--- config.mk ---
export PLATFORM = asap7
export DESIGN_NAME = kl_dispatcher
export DESIGN_NICKNAME = d
export VERILOG_FILES = /design/src/rtl/kl_dispatcher.sv
export SDC_FILE = /design/constraint.sdc
export NUM_CORES = 1
export LEC_CHECK = 0
export ABC_AREA = 1
export BUFFER_PORTS_ARGS = -buffer_cell BUFx2_ASAP7_75t_R
export CORE_UTILIZATION = 56
export CORNER = WC
export DETAILED_ROUTE_END_ITERATION = 12
export PLACE_DENSITY = 0.81
export REMOVE_ABC_BUFFERS = 1
export SLEW_MARGIN = 25
export SYNTH_ARGS = -nofsm -noshare
export SYNTH_HDL_FRONTEND = slang
export SYNTH_SLANG_ARGS = --single-unit
--- constraint.sdc ---
# times in ps, capacitances in fF
create_clock -name clk -period 490 [get_ports clk]
set_input_delay 98 -clock clk [delete_from_list [all_inputs] [get_ports clk]]
set_output_delay 98 -clock clk [all_outputs]
set_load 0.5 [all_outputs]
--- src/rtl/kl_dispatcher.sv ---
// Key-lock bus dispatcher: sweeps a unique {row,col} lock tag into every PE, then
// broadcasts accepted key commands for KEY_HOLD cycles. Optional row-sweep: KL_DISPATCH_BCAST_EN.
module kl_dispatcher #(
    parameter int ROW_W    = 2,
    parameter int COL_W    = 2,
    parameter int NUM_ROWS = 3,
    parameter int NUM_COLS = 3,
    parameter int KEY_HOLD = 2
) (
    input  logic                     clk,
    input  logic                     rst,
    input  logic                     init_start,
    input  logic                     cmd_valid,
    output logic                     cmd_ready,
    input  logic [ROW_W-1:0]         cmd_row,
    input  logic [COL_W-1:0]         cmd_col,
`ifdef KL_DISPATCH_BCAST_EN
    input  logic                     cmd_bcast,
`endif
    output logic                     kl_type,
    output logic [ROW_W+COL_W-1:0]   kl_data,
    output logic [NUM_ROWS*NUM_COLS-1:0] kl_set,
    output logic                     init_done,
    output logic                     busy,
    output logic                     cmd_err,
    output logic [1:0]               state_dbg
);

    localparam int N      = NUM_ROWS * NUM_COLS;
    localparam int TAG_W  = ROW_W + COL_W;
    localparam int HOLD_W = (KEY_HOLD > 2) ? $clog2(KEY_HOLD) : 1;
    localparam logic [ROW_W-1:0]  ROW_MAX  = ROW_W'(NUM_ROWS - 1);
    localparam logic [COL_W-1:0]  COL_MAX  = COL_W'(NUM_COLS - 1);
    localparam logic [HOLD_W-1:0] HOLD_RLD = HOLD_W'(KEY_HOLD - 1);
    localparam logic [TAG_W-1:0]  NULL_TAG = '1;

    typedef enum logic [1:0] {
        S_IDLE  = 2'd0,
        S_INIT  = 2'd1,
        S_READY = 2'd2,
        S_KEY   = 2'd3
    } kl_state_e;

    // Handshake: a command transfers on a rising clk edge where cmd_valid and
    // cmd_ready are both high; cmd_* are sampled only on that edge. init_start in
    // READY wins over a simultaneous cmd_valid, which is then not taken.
    kl_state_e         state_q, state_d;
    logic [ROW_W-1:0]  cur_row_q, cur_row_d;
    logic [COL_W-1:0]  cur_col_q, cur_col_d;
    logic [HOLD_W-1:0] hold_q, hold_d;
    logic              bcast_q, bcast_d;
    logic              kl_type_q, kl_type_d;
    logic [TAG_W-1:0]  kl_data_q, kl_data_d;
    logic [N-1:0]      kl_set_q, kl_set_d;
    logic              init_done_q, init_done_d;
    logic              cmd_ready_q, cmd_ready_d;
    logic              busy_q, busy_d;
    logic              cmd_err_q, cmd_err_d;

    logic req_bcast;
    logic cmd_ok;

`ifdef KL_DISPATCH_BCAST_EN
    assign req_bcast = cmd_bcast;
`else
    assign req_bcast = 1'b0;
`endif

    // A row sweep ignores cmd_col, so only the row has to be in range.
    assign cmd_ok = (cmd_row <= ROW_MAX) && (req_bcast || (cmd_col <= COL_MAX));

    always_comb begin
        state_d     = state_q;
        cur_row_d   = cur_row_q;
        cur_col_d   = cur_col_q;
        hold_d      = hold_q;
        bcast_d     = bcast_q;
        init_done_d = init_done_q;
        cmd_err_d   = 1'b0;

        unique case (state_q)
            S_IDLE: begin
                if (init_start) begin
                    state_d     = S_INIT;
                    cur_row_d   = '0;
                    cur_col_d   = '0;
                    init_done_d = 1'b0;
                end
            end
            S_INIT: begin
                if (cur_col_q == COL_MAX) begin
                    cur_col_d = '0;
                    if (cur_row_q == ROW_MAX) begin
                        state_d     = S_READY;
                        init_done_d = 1'b1;
                    end else begin
                        cur_row_d = cur_row_q + 1'b1;
                    end
                end else begin
                    cur_col_d = cur_col_q + 1'b1;
                end
            end
            S_READY: begin
                if (init_start) begin
                    state_d     = S_INIT;
                    cur_row_d   = '0;
                    cur_col_d   = '0;
                    init_done_d = 1'b0;
                end else if (cmd_valid) begin
                    if (cmd_ok) begin
                        state_d   = S_KEY;
                        cur_row_d = cmd_row;
                        cur_col_d = req_bcast ? '0 : cmd_col;
                        hold_d    = HOLD_RLD;
                        bcast_d   = req_bcast;
                    end else begin
                        cmd_err_d = 1'b1;
                    end
                end
            end
            S_KEY: begin
                if (hold_q != '0) begin
                    hold_d = hold_q - 1'b1;
                end else if (bcast_q && (cur_col_q != COL_MAX)) begin
                    cur_col_d = cur_col_q + 1'b1;
                    hold_d    = HOLD_RLD;
                end else begin
                    state_d = S_READY;
                end
            end
            default: state_d = S_IDLE;
        endcase

        // Outputs are registered, so they are derived from the next state.
        kl_type_d   = (state_d != S_INIT);
        kl_data_d   = (state_d == S_INIT || state_d == S_KEY) ? {cur_row_d, cur_col_d} : NULL_TAG;
        kl_set_d    = '0;
        if (state_d == S_INIT)
            kl_set_d = (state_q == S_INIT) ? (kl_set_q << 1) : N'(1);
        cmd_ready_d = (state_d == S_READY);
        busy_d      = (state_d == S_INIT) || (state_d == S_KEY);
    end

    always_ff @(posedge clk or negedge rst) begin
        if (!rst) begin
            state_q     <= S_IDLE;
            cur_row_q   <= '0;
            cur_col_q   <= '0;
            hold_q      <= '0;
            bcast_q     <= 1'b0;
            kl_type_q   <= 1'b1;
            kl_data_q   <= NULL_TAG;
            kl_set_q    <= '0;
            init_done_q <= 1'b0;
            cmd_ready_q <= 1'b0;
            busy_q      <= 1'b0;
            cmd_err_q   <= 1'b0;
        end else begin
            state_q     <= state_d;
            cur_row_q   <= cur_row_d;
            cur_col_q   <= cur_col_d;
            hold_q      <= hold_d;
            bcast_q     <= bcast_d;
            kl_type_q   <= kl_type_d;
            kl_data_q   <= kl_data_d;
            kl_set_q    <= kl_set_d;
            init_done_q <= init_done_d;
            cmd_ready_q <= cmd_ready_d;
            busy_q      <= busy_d;
            cmd_err_q   <= cmd_err_d;
        end
    end

    assign kl_type   = kl_type_q;
    assign kl_data   = kl_data_q;
    assign kl_set    = kl_set_q;
    assign init_done = init_done_q;
    assign cmd_ready = cmd_ready_q;
    assign busy      = busy_q;
    assign cmd_err   = cmd_err_q;
    assign state_dbg = state_q;

endmodule

==> run metrics, run 1 <==
outcome finished, final reports clean; fraction of registers with async set/reset 1.000; simple-gate portion of the synthesized area 0.3030; CTS Hold Buffers Added 0; vias per inst roughly 5.4; Buffers & Inverters on Critical Path 4; Clock Skews between 9 and 10 ps; Netlist cell types 28; initial drt markers 21; Post-Syn Area 20.50 sq um; Setup-failing EPs final 0; WP data arrival around 510 ps; die span in x roughly 8.1 microns; Synth Flop Type DFFASRHQNx1; Clk Tree Root Cell BUFx2; Worst path slowest cell DFFASRHQNx1; startpoint type of the worst setup path flip-flop; crit-path max cell delay 147 ps; Leak around 230 nW; Port Buffers 27; H-tree depth 1; DR WL M3 168 microns; pin count of the biggest net entering global routing 25; xor and xnor area share after synthesis 0; CTS clk-pin slew, worst paths between 60 and 70 ps; Post-CTS Setup Bufs 0; number of synthesized register bits 24; Inserted Diodes 0; period utilization 0.9517; dominant cell type by area after synthesis DFFASRHQNx1; final period demand of the worst path 466.3 ps; Fin Setup TNS 0 ps; io pins 28; Gates resized, CTS repair 0; HPWL after DPL roughly 260 microns; Area Overhead vs Synth 20.06%; worst skew pair latency slightly above 70 ps; Worst-Margin Slew between 150 and 200 ps; largest fanout on the critical path 10; Top Family by Delay on Critical Path flip-flops; fin area 24.61 sq um; Initial Utilization 0.5757; power per cell area approximately 8300 mW/mm^2; share of layout cells above drive strength 1 0.2538; final WL 306 microns; # rows 22; RePlAce Congestion between 0.5 and 0.6; crit end category flip-flop; DRC 0; Max Fclk roughly 2100 MHz; RSZ-0062 raised after global routing false; WL/cell 1.270 microns; vias approximately 1300; worst vdd ir approximately 0.0025 V; synth warn 1; syn_area_per_cell roughly 0.14 sq um; GRT overflow 0; core area about 36 sq um; Slew Limit Fails 0; Die ar. between 60 and 70 sq um; Hold/Removal Path Class in -> async; compound-gate portion of the synthesized area 0.1138; Setup CP Type reg -> reg; Layout Nets 207; cells after synthesis between 100 and 150; Hold Violations, Final 0; Total GRT Usage 0.06397; TritonCTS clock tree done; largest family of logic cells by synthesized area simple AND/OR/NAND/NOR gates; Routed Antenna Nets 0; most frequent cells in the layout INVx1 (33), BUFx2 (33), DFFASRHQNx1 (24), TIEHIx1 (24), NAND2x1 (19); clk buf depth 2; sequential area share after synthesis 0.4438; max cap viols 0; placed cell area approximately 24 sq um; M4 WL about 35 microns; CP cell instances INVx11, NAND2x2, INVx5, AOI21x1, NAND2x1, OAI21x1, BUFx6f, INVx11, NAND2x2; number of global-route vias before repair 1259; Pre-antenna DRT Iters 2; WP data required between 500 and 600 ps; Adder-Cell Fraction of Synth Area 0; DIE HEIGHT about 8.1 microns; Synth top area share 0.4438; M2 WL around 94 microns; Synth area leaders DFFASRHQNx1 (44%), NAND2x1 (8.1%), NOR3x1 (7.8%), INVx1 (7.0%), AOI21x1 (4.6%); CTS buffer count 3; first-pass GRT wire length 538 microns; slew margin rel. 0.4251; clock sinks 24
## flip-flops by register name, indices dropped and copies added, names as in the netlist
signal / flops
busy: 1
cmd_err: 1
cmd_ready: 1
cur_col_q: 2
cur_row_q: 2
hold_q: 1
init_done: 1
kl_data: 4
kl_set: 9
kl_type: 1
state_dbg: 1
## synth_stat cells, types with 2 or more instances
library cell / number
OR3x1: 5
AOI21x1: 8
NAND2x1: 19
AND2x2: 3
INVx11: 2
OA21x2: 2
BUFx2: 2
AO21x1: 2
NOR3x1: 10
NAND2x2: 5
DFFASRHQNx1: 24
INVx1: 33
OAI21x1: 6
NOR2x1: 10
## kinds of logic (layout without fill, tap and decap cells)
logic type	after synthesis	after routing
compound gates	20	20
buf+inv	43	72
flops	24	24
other cells	1	24
simple gates	57	57
## path summary, 6_finish.rpt
check | to | slack [ps] | from | cells after the start
max in group asynchronous | kl_data[0] | 359 | rst | 1
worst max-delay path | kl_data[0] | 24 | busy | 9
worst min register to register | hold_q | 93 | hold_q | 1
worst max register to register | kl_data[0] | 24 | busy | 9
worst min-delay path | cmd_ready | 42 | rst | 1
min in group clk | cmd_err | 53 | cmd_valid | 2
## layer usage
| layer | up-vias | part of all wire | GRT usage |
|---|---|---|---|
| M7 | - | 0 | 0 |
| M6 | 0 | 0 | 0 |
| M5 | 0 | 0.026 | 0.02049 |
| M4 | 13 | 0.11 | 0.02643 |
| M3 | 69 | 0.55 | 0.1418 |
| M2 | 698 | 0.31 | 0.1222 |
| M1 | 515 | - | - |
## where the power goes
group          switching, W  internal [W]  leakage (nW)
combinational     0.0000742     0.0000480           182
clock             0.0000124    0.00000498          2.83
sequential       0.00000911     0.0000554          49.4
total             0.0000957      0.000108           234
## layout make-up
cell class,count,area (sq um)
Fill cell,192,10.99
Sequential cell,24,9.098
Multi-Input combinational cell,77,8.544
Timing Repair Buffer,32,2.420
Inverter,37,1.997
Tap cell,44,1.283
Tie cell,24,1.050
Clock buffer,3,0.2187
## metrics by stage
step | setup slack (ps) | util | power [W] | instances | hold slack [ps]
2_1_floorplan | -50.22 | - | 0.0001615 | 162 | 55.16
5_1_grt | 13.19 | 0.6912 | 0.0002135 | 241 | 45.64
3_3_place_gp | 39.85 | 0.6851 | 0.0001870 | 238 | 90.60
3_5_place_dp | 36.43 | 0.6851 | 0.0001893 | 238 | 94.39
6_report | 23.65 | 0.6912 | 0.0002043 | 241 | 42.26
4_1_cts | 25.58 | 0.6912 | 0.0002059 | 241 | 44.38
Power figures use the tool's default switching activity.
==> inputs of run 2 (changes only) <==
CORE_UTILIZATION = 50   (was 56)
PLACE_DENSITY = 0.77   (was 0.81)
REMOVE_ABC_BUFFERS = unset   (was 1)
SLEW_MARGIN = 20   (was 25)
clock period = 405 ps   (was 490 ps; I/O delays follow)
==> run 2 against run 1 <==
Against the previous run:
- non-clock buffer count is 7 higher
- clock skew decreased by 1.7 ps
- fmax up 20%
- clock power rose by 21%
- largest cell class unchanged
- design area grew 3.2%
- critical endpoint is now kl_data[2]
==> run metrics, run 2 (synthesis results as in run 1) <==
Inserted Diodes 0 (unchanged); crit end category flip-flop (unchanged); RePlAce Congestion 0.4843 (was 0.5091); Die ar. 70.61 sq um (was 64.80 sq um); CTS Hold Buffers Added 0 (unchanged); GRT overflow 0 (unchanged); vias 1303 (was 1295); period utilization 0.9618 (was 0.9517); Initial Utilization 0.5180 (was 0.5757); final WL 317 microns (was 306 microns); commonest non-fill, non-tap cell in the layout BUFx2; Worst-Margin Slew 168.4 ps (was 184.0 ps); CTS clk-pin slew, worst paths 58 ps (was 60 ps); Slew Limit Fails 0 (unchanged); Max Fclk 2567 MHz (was 2144 MHz); WP data required 450 ps (was 534 ps); CTS buffer count 3 (unchanged); Worst path slowest cell DFFASRHQNx1 (unchanged); Leak 251.6 nW (was 233.9 nW); path depth of the worst reg2reg path 8 (was 9); Hold Violations, Final 0 (unchanged); clk buf depth 2 (unchanged); Layout Nets 214 (was 207); RSZ-0062 raised after global routing false (unchanged); CP startpoint state_dbg[1] (was busy); DR WL M3 163 microns (was 168 microns); die span in x 8.403 microns (was 8.050 microns); final worst slack 15.46 ps (was 23.65 ps); worst skew pair latency 71 ps (about the same); Setup-failing EPs final 0 (unchanged); slew margin rel. 0.4739 (was 0.4251); power per cell area 10160 mW/mm^2 (was 8301 mW/mm^2); DRC 0 (unchanged); TritonCTS clock tree done (unchanged); placed cell area 24.65 sq um (was 24.39 sq um); largest fanout on the critical path 7 (was 10); Area Overhead vs Synth 23.90% (was 20.06%); core area 39.57 sq um (was 35.60 sq um); Routed Antenna Nets 0 (unchanged); CP cell instances BUFx6f, INVx3, AND3x1, INVx1, NOR2x1, AND2x2, NOR2x1, NAND2x2 (was INVx11, NAND2x2, INVx5, AOI21x1, NAND2x1, OAI21x1, BUFx6f, INVx11, NAND2x2); reg2reg start state_dbg[1] (was busy); max FFs per register 9 (unchanged); WL/cell 1.268 microns (was 1.270 microns); pin count of the biggest net entering global routing 25 (unchanged); Worst R2R End kl_data[2] (was kl_data[0]); H-tree depth 1 (unchanged); worst vdd ir 0.003484 V (was 0.002520 V); outcome finished, final reports clean (unchanged); most used cell, CP NOR2x1; Clock Skews 7.284 ps (was 9.014 ps); share of layout cells above drive strength 1 0.2794 (was 0.2538); fin area 25.40 sq um (was 24.61 sq um); # rows 23 (was 22); io pins 28 (unchanged); vias per inst 5.212 (was 5.373); Clk Tree Root Cell BUFx2 (unchanged); M2 WL 110 microns (was 94 microns); flop2flop setup slack 15 ps (was 24 ps); HPWL after DPL 264.9 microns (was 257.7 microns); initial drt markers 20 (was 21); DIE HEIGHT 8.403 microns (was 8.050 microns); Power, Total 0.0002580 W (was 0.0002043 W); Total GRT Usage 0.06077 (was 0.06397); Fin Setup TNS 0 ps (unchanged); most frequent cells in the layout BUFx2 (35), INVx1 (33), DFFASRHQNx1 (24), TIEHIx1 (24), NAND2x1 (19) (was INVx1 (33), BUFx2 (33), DFFASRHQNx1 (24), TIEHIx1 (24), NAND2x1 (19)); Hold/Removal Path Class in -> async (unchanged); final period demand of the worst path 389.5 ps (was 466.3 ps); Port Buffers 27 (unchanged); clock sinks 24 (unchanged); number of global-route vias before repair 1234 (was 1259); Setup CP Type reg -> reg (unchanged); first-pass GRT wire length 538 microns (unchanged); max cap viols 0 (unchanged); Pre-antenna DRT Iters 2 (unchanged); M4 WL 30 microns (was 35 microns); Fillers 223 (was 192); crit-path max cell delay 123 ps (was 147 ps); dpl ws -6.888 ps (was 36.43 ps); startpoint type of the worst setup path flip-flop (unchanged); WP data arrival 435 ps (was 510 ps)
run 2: changes by cell type in the layout (fill, tap and decap cells not counted):
cell    previous run  this run
BUFx2             33        35
BUFx3              1         3
BUFx6f             1         3
BUFx4f             0         1
run 2: worst max-delay path by stage:
stage / slack [ps] / cells past startpoint / endpoint
after floorplan: 23 / 9 / kl_type
after global placement: -0.5 / 8 / kl_data[3]
after detailed placement: -7 / 8 / kl_data[3]
after CTS: 4 / 8 / kl_set[3]
after global routing: 0.4 / 10 / kl_data[3]
final: 15 / 8 / kl_data[2]
run 2: power breakdown:
part	total [W]	leakage, nW	internal (W)	switching (W)
registers	0.0000757	49.4	0.0000670	0.00000859
logic	0.000161	199	0.0000669	0.0000942
clock network	0.0000210	2.83	0.00000603	0.0000150
total	0.000258	252	0.000140	0.000118
run 2: routing by layer:
layer | vias to the layer above | share of wire | track usage
M7 | - | 0 | 0
M2 | 695 | 0.35 | 0.1226
M3 | 65 | 0.51 | 0.1305
M1 | 529 | - | -
M5 | 0 | 0.038 | 0.02205
M4 | 14 | 0.095 | 0.02161
M6 | 0 | 0 | 0
run 2: final cells by class:
cell class / instances / area [sq um] / share of cell area
inverters: 37 / 1.997 / 0.07865
repair buffers: 39 / 3.149 / 0.1240
multi-input cells: 77 / 8.544 / 0.3364
clock buffers: 3 / 0.2187 / 0.008611
well taps: 46 / 1.341 / 0.05281
tie cells: 24 / 1.050 / 0.04133
flip-flops and latches: 24 / 9.098 / 0.3582
run 2: repair_timing:
action | in CTS | in global routing
resized for setup | 1 | 3
endpoints found under the setup margin | 12 | 12
setup buffers | 1 | 4
pin swaps | 0 | 1
run 2: critical path: cells and delay by family, from the launching register on:
family                 cells  cell delay [ps]
buffers and inverters      3               88
flip-flops                 1              123
AND/OR/NAND/NOR            5              152
run 2: metrics by stage:
stage | utilization | hold slack (ps) | instances
global placement | 0.6231 | 93.51 | 242
finish | 0.6419 | 27.80 | 250
detailed placement | 0.6231 | 94.09 | 242
floorplan | - | 38.16 | 168
global route | 0.6419 | 28.98 | 250
CTS | 0.6326 | 28.71 | 246
